## config.mk

```make
export PLATFORM = ihp-sg13g2
export DESIGN_NAME = hazard_scoreboard
export DESIGN_NICKNAME = d
export VERILOG_FILES = /design/src/rtl/hazard_scoreboard.sv
export SDC_FILE = /design/constraint.sdc
export NUM_CORES = 1
export LEC_CHECK = 0
export BUFFER_PORTS_ARGS = -buffer_cell sg13g2_buf_2
export CAP_MARGIN = 10
export CORE_AREA = 18 18 81 84
export DETAILED_ROUTE_END_ITERATION = 7
export DIE_AREA = 0 0 99 102
export GPL_ROUTABILITY_DRIVEN = 0
export PLACE_DENSITY_LB_ADDON = 0.2
export SETUP_SLACK_MARGIN = 0.02
export SKIP_LAST_GASP = 1
export SYNTH_ARGS = -nofsm -noshare
export SYNTH_HDL_FRONTEND = slang
export SYNTH_SLANG_ARGS = --single-unit
```

## constraint.sdc

```tcl
create_clock -name clk -period 1.23 [get_ports clk]
set_input_delay 0.3075 -clock clk [delete_from_list [all_inputs] [get_ports clk]]
set_output_delay 0.3075 -clock clk [all_outputs]
set_load 0.02 [all_outputs]
```

## src/rtl/hazard_scoreboard.sv

```systemverilog
// Load-use hazard unit with per-register countdown scoreboard and EX/decode forwarding selects.
// Optional stalled-cycle counter enabled by defining HAZARD_PERF_EN.
module hazard_scoreboard #(
   parameter int REG_AW   = 5,
   parameter int LOAD_LAT = 1
) (
   input  logic              clk,
   input  logic              reset,
   input  logic [REG_AW-1:0] if_id_rs1,
   input  logic [REG_AW-1:0] if_id_rs2,
   input  logic              if_id_use_rs1,
   input  logic              if_id_use_rs2,
   input  logic              id_ex_valid,
   input  logic              id_ex_mem_read,
   input  logic [REG_AW-1:0] id_ex_rd,
   input  logic [REG_AW-1:0] id_ex_rs1,
   input  logic [REG_AW-1:0] id_ex_rs2,
   input  logic [REG_AW-1:0] ex_mem_rd,
   input  logic [REG_AW-1:0] mem_wb_rd,
   input  logic              ex_mem_reg_write,
   input  logic              mem_wb_reg_write,
   output logic              stall,
   output logic [1:0]        forward_a,
   output logic [1:0]        forward_b,
   output logic [1:0]        forward_rs1_decode,
   output logic [1:0]        forward_rs2_decode,
   output logic [31:0]       stall_count
);

   localparam int NUM_REGS = 2 ** REG_AW;
   localparam int CNT_W    = $clog2(LOAD_LAT + 1);
   localparam logic [CNT_W-1:0] CNT_LOAD = CNT_W'(LOAD_LAT - 1);

   logic [CNT_W-1:0]    cnt_q [1:NUM_REGS-1];
   logic [CNT_W-1:0]    cnt_d [1:NUM_REGS-1];
   logic [NUM_REGS-1:0] busy_s;
   logic                issue_s;

   function automatic logic [1:0] fwd_sel(
      input logic [REG_AW-1:0] src,
      input logic              mem_we,
      input logic [REG_AW-1:0] mem_rd,
      input logic              wb_we,
      input logic [REG_AW-1:0] wb_rd
   );
      logic [1:0] sel;
      sel = 2'b00;
      if (mem_we && (mem_rd != '0) && (mem_rd == src)) begin
         sel = 2'b01;
      end else if (wb_we && (wb_rd != '0) && (wb_rd == src)) begin
         sel = 2'b10;
      end else begin
         sel = 2'b00;
      end
      return sel;
   endfunction

   assign issue_s   = id_ex_valid && id_ex_mem_read && (id_ex_rd != '0);
   assign busy_s[0] = 1'b0;

   for (genvar r = 1; r < NUM_REGS; r++) begin : g_busy
      assign busy_s[r] = (cnt_q[r] != '0);
   end

   // Counter next state: a new load reloads its destination, otherwise live counters count down.
   always_comb begin
      for (int r = 1; r < NUM_REGS; r++) begin
         cnt_d[r] = cnt_q[r];
         if (issue_s && (id_ex_rd == REG_AW'(r))) begin
            cnt_d[r] = CNT_LOAD;
         end else if (cnt_q[r] != '0) begin
            cnt_d[r] = cnt_q[r] - CNT_W'(1);
         end else begin
            cnt_d[r] = cnt_q[r];
         end
      end
   end

   // Scoreboard state register.
   always_ff @(posedge clk or posedge reset) begin
      if (reset) begin
         for (int r = 1; r < NUM_REGS; r++) begin
            cnt_q[r] <= '0;
         end
      end else begin
         for (int r = 1; r < NUM_REGS; r++) begin
            cnt_q[r] <= cnt_d[r];
         end
      end
   end

   // Hazard detection and forwarding selects; the load still in EX counts as in flight.
   always_comb begin
      logic hit1;
      logic hit2;
      hit1 = 1'b0;
      hit2 = 1'b0;
      if (if_id_use_rs1 && (if_id_rs1 != '0)) begin
         hit1 = (id_ex_valid && id_ex_mem_read && (id_ex_rd == if_id_rs1)) || busy_s[if_id_rs1];
      end else begin
         hit1 = 1'b0;
      end
      if (if_id_use_rs2 && (if_id_rs2 != '0)) begin
         hit2 = (id_ex_valid && id_ex_mem_read && (id_ex_rd == if_id_rs2)) || busy_s[if_id_rs2];
      end else begin
         hit2 = 1'b0;
      end
      stall     = hit1 | hit2;
      forward_a = fwd_sel(id_ex_rs1, ex_mem_reg_write, ex_mem_rd, mem_wb_reg_write, mem_wb_rd);
      forward_b = fwd_sel(id_ex_rs2, ex_mem_reg_write, ex_mem_rd, mem_wb_reg_write, mem_wb_rd);
      if (if_id_use_rs1) begin
         forward_rs1_decode = fwd_sel(if_id_rs1, ex_mem_reg_write, ex_mem_rd, mem_wb_reg_write, mem_wb_rd);
      end else begin
         forward_rs1_decode = 2'b00;
      end
      if (if_id_use_rs2) begin
         forward_rs2_decode = fwd_sel(if_id_rs2, ex_mem_reg_write, ex_mem_rd, mem_wb_reg_write, mem_wb_rd);
      end else begin
         forward_rs2_decode = 2'b00;
      end
   end

`ifdef HAZARD_PERF_EN
   logic [31:0] stall_cnt_q;
   logic [31:0] stall_cnt_d;

   // Saturating count of stalled cycles.
   always_comb begin
      stall_cnt_d = stall_cnt_q;
      if (stall && (stall_cnt_q != 32'hFFFF_FFFF)) begin
         stall_cnt_d = stall_cnt_q + 32'd1;
      end else begin
         stall_cnt_d = stall_cnt_q;
      end
   end

   // Stall counter register.
   always_ff @(posedge clk or posedge reset) begin
      if (reset) begin
         stall_cnt_q <= 32'd0;
      end else begin
         stall_cnt_q <= stall_cnt_d;
      end
   end

   assign stall_count = stall_cnt_q;
`else
   assign stall_count = 32'd0;
`endif

endmodule

```

* After elaboration in Yosys (flattened, before gate mapping)
Cells that the tools add are included.
** Storage, ports and cells
- Register bits :: 31
- Bits of input ports :: 43
- Output and inout bits :: 41
- Word-level logic and storage cells :: 238
** Operators by class
- $add $sub $neg :: 31
- $lt $le $gt $ge :: 2
- Equality and inequality tests :: 41
- Mux-type cells :: 78
- Bitwise logic cells :: 1
- Reduce and logical (&&, ||, !) cells :: 54
** Operators with widths (number)
- 5-bit equality test (second input constant) :: 16
- 1-bit 2-to-1 mux :: 66
- 5-bit equality test :: 10
- 1-bit logical AND :: 47
- 5-bit by 4-bit equality test with 1-bit output (second input constant) :: 8
- 1-bit subtractor (second input constant) :: 31
- 5-bit nonzero test :: 5
- 5-bit by 3-bit equality test with 1-bit output (second input constant) :: 4
- 2-bit 2-to-1 mux :: 10
- 5-bit by 6-bit < comparator with 1-bit output (second input constant) :: 2
- 1-bit binary-select mux with 5-bit select :: 2
- 5-bit by 2-bit equality test with 1-bit output (second input constant) :: 2
- 5-bit by 1-bit equality test with 1-bit output (second input constant) :: 1
- 1-bit logical OR :: 2
- 1-bit bitwise OR :: 1

* Logic depth before layout (Yosys ltp)
Gate-level depths: netlist of the first run.
- Depth in word-level cells :: 6
- Mapped depth :: 4
- Mapped depth without buffers :: 4

* Worst setup path after synthesis of the first run
No wires, ideal clock.
- Kind :: input -> output
- Start point :: in ex_mem_rd[0]
- End point :: out forward_a[1]
- Arrival time :: 1.082 ns
- Required time :: 0.923 ns
- Slack :: -0.159 ns
- Cell stages on the path :: 4
- Path buffers :: 0
- Cell sequence :: or4_1 > o21ai_1 > nor4_1 > nor4_2
** On the way
- Longest elaborated chain between the ends :: 4
- Elaborated cells between the ends (all ways) :: 5
- Classes of those cells :: eq/ne: 1; mux: 1; reduce/logical: 3
** Ends and longest elaborated chain
- start, declared :: RTL line 18 : input logic [REG_AW-1:0] ex_mem_rd,
- 5-bit nonzero test :: RTL line 48 : if (mem_we && (mem_rd != '0) && (mem_rd == src)) begin
- 1-bit logical AND :: RTL line 48
- 1-bit logical AND * :: RTL line 48
- 2-bit 2-to-1 mux * :: RTL line 48
- end, declared :: RTL line 23 : output logic [1:0] forward_a,
Mark *: on every way between the ends. The rest lies on a longest branch, timed or not.

* Worst setup path after layout of the first run
- Start point :: in ex_mem_rd[3]
- End point :: out forward_b[1]
** On the way
- Longest elaborated chain between the ends :: 4
- Elaborated cells between the ends (all ways) :: 5
- Classes of those cells :: eq/ne: 1; mux: 1; reduce/logical: 3
** Ends and longest elaborated chain
- 5-bit nonzero test :: RTL line 48
- 1-bit logical AND :: RTL line 48
- 1-bit logical AND * :: RTL line 48
- 2-bit 2-to-1 mux * :: RTL line 48
- end, declared :: RTL line 24 : output logic [1:0] forward_b,
Marks and branches as above.

==> run_results.csv, run 1 <==
group,metric,value,unit
grt,antenna_found_initial,0,
sta,period_needed,1409,ps
drt,vias_per_cell,4.580,
logic_synthesis,synthesis.area,0.001348,sq mm
power_and_ir_drop,power_frac_comb,100.0,%
drt,drc,0,
die,pin_count,84,
hold_path,hold_depth,3,
power_and_ir_drop,p_seq,0,uW
placed_design,numPortBuffers,50,
power_and_ir_drop,maxPowerGroup,"combinational logic",
final_layout,clockBufferCount,0,
sta,hold_violations,0,
power_and_ir_drop,seq_power_share,0,%
grt,first_global_vias,1035,
setup_path,crit_path_end_kind,"output pin",
final_layout,fill_cells,174,
die,rows,17,
final_layout,area_delta_synth_final,115.1,%
drt,routedWlPerCell,25.07,microns
drt,wl,5314,microns
setup_path,cp.arrival,1100,ps
sta,fmax,0.7098,GHz
placed_design,place.detailed.hpwl,4232,microns
die,core,0.004010,sq mm
power_and_ir_drop,power_density,130.6,mW/mm^2
drt,detail_route.first_pass.iterations,4,
power_and_ir_drop,sw_frac_of_total,42.69,%
final_layout,antenna_cells,0,
sta,finalSetupViolations,9,
drt,ant_nets,0,
die,dieWidth,99,microns
sta,maxSlewViolCount,0,
logic_synthesis,avgSynthCellArea,11.33,sq um
grt,grt_overflow,0,
power_and_ir_drop,vdd_drop_max,1192,uV
final_layout,multi_input_area,0.001196,sq mm
die,n_tap_cell,0,
grt,grt_max_degree,6,
die,start_util,33.62,%
sta,slew_headroom,93.59,%
power_and_ir_drop,comb_power,379,uW
setup_path,worstPathRequired,920,ps
sta,setup_ws,-178.9,ps
die,die_area,0.01010,sq mm
final_layout,final_layout_size_suffix_gt1_share,40.57,%
power_and_ir_drop,leakage,104.9,nW
final_layout,layout.nets,257,
logic_synthesis,ys_top_cells_by_area,"xor2_1 (34%), buf_1 (17%), xnor2_1 (17%)",
logic_synthesis,yosysWarnings,1,
final_layout,nFlopsAndLatches,0,
logic_synthesis,synth_top_area_cell,"xor2_1",
placed_design,place_ws,-227.5,ps
drt,via_count,971,
logic_synthesis,syn_inst,119,
die,dieHeight,102,microns
final_layout,post-route-util,72.31,%
logic_synthesis,ys_types,15,
status,violations,"negative setup slack",
run,cap_violations,0,
power_and_ir_drop,p_sw,161.6,uW
logic_synthesis,ys_seq_area_share,0,%
sta,rsz0062_at_grt,"yes",
setup_path,worst-path-max-fanout,4,
setup_path,cp-start-kind,"primary input",
setup_path,path_class,"in2out",
grt,grt_pass1_wl,7668,microns
hold_path,min_path_type,"in2out",
logic_synthesis,synth_top_area_share,34.45,%
final_layout,ff_latch_area,0,sq um
sta,finalCritPeriodShare,114.5,%
sta,worst_pin_slew,160.7,ps
grt,track_usage,6.904,%
power_and_ir_drop,p_int,216.9,uW
sta,drv_fanout,0,
status,status,"complete, but fails checks",
drt,drt_iter0_markers,69,
-- Yosys cell counts --
library cell and instances:
and2_1 3, nand2_1 1, buf_1 32, nand3_1 7
tielo 1, xor2_1 32, o21ai_1 5, or4_1 4
nand4_1 1, nor3_1 5, and4_1 1, nor4_1 8
xnor2_1 16, nor4_2 2, or2_1 1
-- critical path, cell delays in order --
cell	delay, ps
buf_16	60
or4_1	200
o21ai_1	140
buf_8	120
nor4_2	50
nor4_2	90
buf_2	130
-- layout make-up --
cell class,count,share of cell area [%]
timing repair buffer,94,50.75
multi-input combinational,86,41.24
tie,32,8.010
-- repair_timing --
| item | in CTS | in global routing |
|---|---|---|
| hold buffers | 0 | 0 |
| setup endpoints to repair | 9 | 9 |
| pin swaps | 24 | 11 |
| setup buffers | 7 | 1 |
| gates resized for setup | 43 | 13 |
-- layout by cell type, fill, tap and decap left out --
cell type | netlist | layout
xor2_1 | 32 | 32
nand3_1 | 7 | 7
xnor2_1 | 16 | 16
buf_1 | 32 | 19
or2_1 | 1 | 1
nand4_1 | 1 | 1
buf_2 | 0 | 44
buf_16 | 0 | 11
nor4_2 | 2 | 8
and4_1 | 1 | 1
nor3_1 | 5 | 2
buf_4 | 0 | 4
or4_1 | 4 | 4
o21ai_1 | 5 | 5
tielo | 1 | 32
nor3_2 | 0 | 3
nand2_1 | 1 | 1
and2_1 | 3 | 3
nor4_1 | 8 | 2
buf_8 | 0 | 16
-- path summary, 6_finish.rpt --
check	to	start	slack, ps
setup / recovery	forward_b[1]	ex_mem_rd[3]	-180
hold / removal	forward_rs1_decode[0]	if_id_use_rs1	840
-- layer usage --
layer | GRT usage (%) | routed length, microns | up-vias | share of wire [%]
Metal5 | 0 | 0 | - | 0
Metal4 | 0 | 12 | 0 | 0.23
Metal3 | 9.290 | 2061 | 6 | 39
Metal2 | 19.37 | 3240 | 432 | 61
Metal1 | - | - | 533 | -
-- cell families after synthesis --
kind of cell / count (synthesis) / synth area share, %
AO/OA/AOI/OAI: 5 / 3.365
XOR/XNOR: 48 / 51.68
buffers and inverters: 32 / 17.23
other: 1 / 0.5384
AND/OR/NAND/NOR: 33 / 27.19
-- stage by stage --
stage	hold slack (ps)	instance area (sq um)	instances	setup TNS (ps)	power, mW
after floorplan	702.9	1609	150	-278.0	0.1505
after global placement	847.8	2190	206	-1595	0.2614
after detailed placement	845.6	2190	206	-1627	0.2655
after CTS	846.4	2723	211	-1165	0.3436
after global routing	864.6	2899	212	-1734	0.4031
final	843.8	2899	212	-1195	0.3786
-- power by group through the flow --
stage | Clock [mW] | Sequential (mW) | Combinational, mW
after global routing | 0 | 0 | 0.403
after floorplan | 0 | 0 | 0.151
after global placement | 0 | 0 | 0.261
after detailed placement | 0 | 0 | 0.265
after CTS | 0 | 0 | 0.344
No activity file was read; power rests on OpenSTA's default activity.
==> run 2: changes to the inputs <==
clock period = 1.21 ns   (was 1.23 ns; I/O delays follow)
==> run 2 against run 1 <==
The run still ends with negative setup slack unresolved. Non-clock buffer count down 1. Via count up 6.5%. Cell count down 0.47%. Clock-buffer cell count unchanged. Die area unchanged. Wire length up 12%. Combinational power up 4%. Design area up 0.56%. Largest cell class unchanged. Largest power group unchanged.
==> run_results.csv, run 2 (synthesized netlist as in run 1, its figures left out) <==
group,metric,value,unit
setup_path,path_class,"in2out",
power_and_ir_drop,sw_frac_of_total,44.29,%
power_and_ir_drop,power_frac_comb,100.0,%
hold_path,min_path_type,"in2out",
drt,routedWlPerCell,28.16,microns
power_and_ir_drop,maxPowerGroup,"combinational logic",
die,n_tap_cell,0,
setup_path,cp_cell_sequence,"buf_16 > buf_8 > buf_8 > xnor2_1 > nand3_1 > nor4_2 > buf_1 > buf_8",
grt,grt_max_degree,6,
die,core,0.004010,sq mm
placed_design,placed_cell_area,0.002190,sq mm
die,pin_count,84,
power_and_ir_drop,p_seq,0,uW
setup_path,cp_common_cell,"buf_8",
sta,rsz0062_at_grt,"yes",
final_layout,nFlopsAndLatches,0,
drt,wl,5941,microns
die,dieWidth,99,microns
final_layout,fin_cells,211,
status,violations,"negative setup slack",
sta,setup_ws,-219.2,ps
placed_design,numPlacedInstances,206,
final_layout,ff_latch_area,0,sq um
final_layout,final_common_cell,"buf_2",
drt,detail_route.first_pass.iterations,4,
grt,grt_overflow,0,
drt,drc,0,
setup_path,crit_path_end_kind,"output pin",
final_layout,layout.nets,256,
setup_path,slowest_delay,220,ps
placed_design,place_ws,-244.0,ps
sta,hold-worst-slack,844.9,ps
placed_design,numPortBuffers,50,
setup_path,cp.arrival,1130,ps
die,die_area,0.01010,sq mm
sta,drv_fanout,0,
grt,antenna_found_initial,0,
final_layout,final_cell_mix,"buf_2 (41), xor2_1 (32), tielo (32)",
sta,slew_headroom,92.75,%
status,status,"complete, but fails checks",
die,start_util,33.62,%
sta,maxSlewViolCount,0,
drt,via_count,1034,
setup_path,critPathCapture,"forward_b[0]",
power_and_ir_drop,vdd_drop_max,1789,uV
power_and_ir_drop,leakage,104.1,nW
drt,ant_nets,0,
power_and_ir_drop,p_int,220.2,uW
die,dieHeight,102,microns
power_and_ir_drop,p_sw,175.1,uW
final_layout,antenna_cells,0,
grt,track_usage,7.238,%
placed_design,place.detailed.hpwl,4242,microns
drt,vias_per_cell,4.900,
setup_path,startpoint,"ex_mem_rd[0]",
setup_path,cp_slowest_cell,"nor4_2",
sta,finalCritPeriodShare,118.1,%
drt,drt_iter0_markers,63,
power_and_ir_drop,comb_power,395,uW
power_and_ir_drop,seq_power_share,0,%
setup_path,cp-start-kind,"primary input",
clock_tree,cts_hold_buf,0,
die,rows,17,
final_layout,clockBufferCount,0,
grt,grt_pass1_wl,8028,microns
setup_path,worstPathRequired,910,ps
sta,fmax,0.6997,GHz
final_layout,final_area,0.002916,sq mm
final_layout,area_delta_synth_final,116.3,%
sta,tns,-1428,ps
power_and_ir_drop,power_density,135.6,mW/mm^2
sta,finalSetupViolations,9,
run,cap_violations,0,
sta,period_needed,1429,ps
sta,hold_violations,0,
sta,worst_pin_slew,181.8,ps
final_layout,final_layout_size_suffix_gt1_share,41.23,%
setup_path,worst-path-max-fanout,3,
grt,first_global_vias,1101,
## run 2: cell count changes in the layout (fill, tap and decap cells not counted), sizes merged
cell | previous run | this run
buf | 94 | 93
## run 2: area by class of cell
cell class / instances / area, sq um
fillers: 181 / 1094
multi-input cells: 86 / 1205
tie cells: 32 / 232.2
repair buffers: 93 / 1479
## run 2: repair_timing
| action | 4_1_cts | 5_1_grt |
|---|---|---|
| endpoints found under the setup margin | 9 | 9 |
| resized for setup | 44 | 16 |
| pin swaps | 24 | 14 |
| setup buffers | 5 | 1 |
## run 2: worst min-delay path by stage
| stage | startpoint | end | slack, ps | depth (start not counted) |
|---|---|---|---|---|
| 6_report | if_id_use_rs1 | forward_rs1_decode[0] | 840 | 3 |
| 5_1_grt | if_id_use_rs1 | forward_rs1_decode[0] | 860 | 3 |
| 4_1_cts | if_id_use_rs1 | forward_rs1_decode[0] | 850 | 3 |
| 3_5_place_dp | if_id_use_rs1 | forward_rs1_decode[0] | 840 | 3 |
| 3_3_place_gp | if_id_use_rs1 | forward_rs1_decode[0] | 840 | 3 |
| 2_1_floorplan | if_id_use_rs1 | forward_rs1_decode[1] | 690 | 2 |
## run 2: stage by stage
stage | utilization (%) | power (mW)
4_1_cts | 67.87 | 0.3466
6_report | 72.71 | 0.3954
2_1_floorplan | - | 0.1530
3_5_place_dp | 54.62 | 0.2697
3_3_place_gp | 54.62 | 0.2659
5_1_grt | 72.71 | 0.4181
## run 2: routing by layer
layer | wire (microns) | track usage, % | vias to the layer above | share of wire (%)
Metal1 | - | - | 527 | -
Metal2 | 3638 | 20.12 | 484 | 61
Metal3 | 2146 | 9.253 | 23 | 36
Metal4 | 156 | 0.7992 | 0 | 2.6
Metal5 | 0 | 0 | - | 0
## run 2: power groups by stage
| stage | Combinational, mW | Sequential [mW] | Clock [mW] |
|---|---|---|---|
| global placement | 0.266 | 0 | 0 |
| global route | 0.418 | 0 | 0 |
| detailed placement | 0.270 | 0 | 0 |
| floorplan | 0.153 | 0 | 0 |
| CTS | 0.347 | 0 | 0 |
## run 2: critical path: cells and delay by family
family / cells / cell delay, ps
xor gates and xnor gates: 1 / 70
buffers and inverters: 5 / 420
and+or+nand+nor: 2 / 340
==> run 3: changes to the inputs <==
ABC_AREA = 1   (was unset)
CORE_AREA = unset   (was 18 18 81 84)
CORE_UTILIZATION = 40   (was unset)
DIE_AREA = unset   (was 0 0 99 102)
MAX_ROUTING_LAYER = Metal4   (was unset)
==> run 3 against run 2 <==
The flow still finishes with violations (negative setup slack). Global-route usage up 2.1 points. Synthesized cell count up 51%. Combinational power down 10%. Worst setup slack better by 200 ps. Area after synthesis up 22%. Sequential cell count unchanged. Total power down 10%. Maximum frequency up 16%. Cell count up 15%. First-iteration DRC count up 17%. Non-clock buffer count down 30. Critical path type unchanged. Largest cell class is now multi-input gates. Largest power group unchanged. Highest routed layer unchanged.
==> run_results.csv, run 3 <==
group,metric,value,unit
status,status,"complete, but fails checks",
status,violations,"negative setup slack",
die,rows,16,
sta,rsz0062_at_grt,"yes",
hold_path,min_path_type,"in2out",
final_layout,ff_latch_area,0,sq um
die,n_tap_cell,0,
power_and_ir_drop,sw_frac_of_total,49.61,%
placed_design,placed_cell_area,0.002188,sq mm
setup_path,crit_path_end_kind,"output pin",
sta,slew_headroom,94.78,%
power_and_ir_drop,comb_power,355,uW
drt,metal4_length,118,microns
sta,hold_violations,0,
logic_synthesis,synth_most_common_cell,"nand2_1",
final_layout,final_layout_size_suffix_gt1_share,34.71,%
drt,detail_route.first_pass.iterations,4,
power_and_ir_drop,power_frac_comb,100.0,%
setup_path,worst-path-max-fanout,5,
grt,grt_max_degree,7,
drt,drt_iter0_markers,74,
sta,finalSetupViolations,3,
power_and_ir_drop,vdd_drop_max,4387,uV
power_and_ir_drop,power_density,130.1,mW/mm^2
drt,wl,5327,microns
final_layout,area_delta_synth_final,65.71,%
power_and_ir_drop,leakage,95.14,nW
sta,maxSlewViolCount,0,
setup_path,cp-start-kind,"primary input",
die,pin_count,84,
run,cap_violations,0,
logic_synthesis,syn_inst,180,
final_layout,final_cell_mix,"tielo (32), buf_2 (32), xnor2_1 (30)",
logic_synthesis,ys_top_cells_by_area,"xnor2_1 (26%), nand2_1 (15%), buf_1 (14%)",
sta,worst_pin_slew,130.8,ps
placed_design,numPortBuffers,50,
grt,track_usage,9.305,%
grt,antenna_found_initial,0,
power_and_ir_drop,seq_power_share,0,%
die,core,0.003861,sq mm
drt,drc,0,
clock_tree,cts_hold_buf,0,
sta,drv_fanout,0,
setup_path,cp.arrival,930,ps
sta,setup_ws,-18.87,ps
logic_synthesis,yosys-top-cells-count,"nand2_1 (33), buf_1 (32), xnor2_1 (30)",
final_layout,clockBufferCount,0,
sta,finalCritPeriodShare,101.6,%
logic_synthesis,avgSynthCellArea,9.143,sq um
final_layout,nFlopsAndLatches,0,
drt,ant_nets,0,
logic_synthesis,ys_types,16,
placed_design,place.detailed.hpwl,4190,microns
final_layout,fill_cells,205,
power_and_ir_drop,p_sw,176.1,uW
logic_synthesis,synth_top_area_cell,"xnor2_1",
grt,first_global_vias,1147,
setup_path,path_class,"in2out",
final_layout,multi_input_area,0.001415,sq mm
drt,metal2Wirelength,3111,microns
final_layout,layout.nets,287,
setup_path,worstPathRequired,910,ps
die,dieWidth,99.14,microns
die,die_area,0.009829,sq mm
grt,grt_pass1_wl,7336,microns
sta,hold-worst-slack,843.7,ps
logic_synthesis,yosysWarnings,1,
sta,fmax,0.8138,GHz
logic_synthesis,ys_seq_area_share,0,%
die,dieHeight,99.14,microns
power_and_ir_drop,p_int,178.8,uW
power_and_ir_drop,p_seq,0,uW
logic_synthesis,synthesis.area,0.001646,sq mm
final_layout,antenna_cells,0,
drt,via_count,1141,
placed_design,place_ws,-51.72,ps
logic_synthesis,synth_top_area_share,26.46,%
grt,grt_overflow,0,
power_and_ir_drop,maxPowerGroup,"combinational logic",
drt,routedWlPerCell,22.01,microns
die,start_util,42.62,%
drt,wl_metal3,2097,microns
drt,vias_per_cell,4.715,
final_layout,final_area,0.002727,sq mm
sta,period_needed,1229,ps
[run 3: changes by cell type after synthesis, sizes merged, moves of 6 or more]
cell,before,now
inv,0,13
nor2,0,29
nand2,1,34
nand2b,0,7
nor4,10,0
nand3,7,13
xnor2,16,30
xor2,32,8
[run 3: metrics by stage]
step | util (%) | power (mW) | setup TNS [ps] | cells
after global routing | 70.63 | 0.3829 | -288.7 | 242
after global placement | 56.67 | 0.2583 | -157.9 | 240
final | 70.63 | 0.3549 | -26.22 | 242
after detailed placement | 56.67 | 0.2606 | -221.3 | 240
after floorplan | - | 0.1719 | 0 | 211
after CTS | 62.31 | 0.2922 | -0.2921 | 240
[run 3: cell families after synthesis]
kind of cell              share of synthesized area [%]
other                                            0.4410
and+or+nand+nor                                   44.21
xor gates and xnor gates                          33.52
AOI/OAI and AO/OA                                 3.308
buffers and inverters                             18.52
[run 3: final timing paths]
kind                                 to  slack (ps)     startpoint  cells after the start
setup / recovery           forward_b[1]         -20   mem_wb_rd[3]                      7
hold / removal    forward_rs2_decode[0]         840  if_id_use_rs2                      4
[run 3: worst max-delay path, stage by stage]
cell and delay [ps]:
buf_4 90, xnor2_1 90, nand2_1 100, nor2_2 80, nand2_1 60, nor2_1 80, buf_2 120
[run 3: routing by layer]
metal	GRT usage [%]	share of wire, %
Metal2	17.63	58
Metal3	10.04	39
Metal4	0	2.2
Metal5	-	0
[run 3: area by class of cell]
class	instances	share of cell area, %
Multi-Input combinational cell	134	51.90
Inverter	13	3.327
Tie cell	32	8.516
Timing Repair Buffer	63	36.26
[run 3: repair_timing]
action                                  4_1_cts  5_1_grt
setup buffers                                 0        2
gates cloned                                  0        0
endpoints found under the setup margin        8        9
pin swaps                                    19       22
resized for setup                            30       39
[run 3: power groups by stage]
stage	Sequential, mW	Combinational, mW	Clock, mW
after floorplan	0	0.172	0
after global routing	0	0.383	0
after global placement	0	0.258	0
after detailed placement	0	0.261	0
after CTS	0	0.292	0
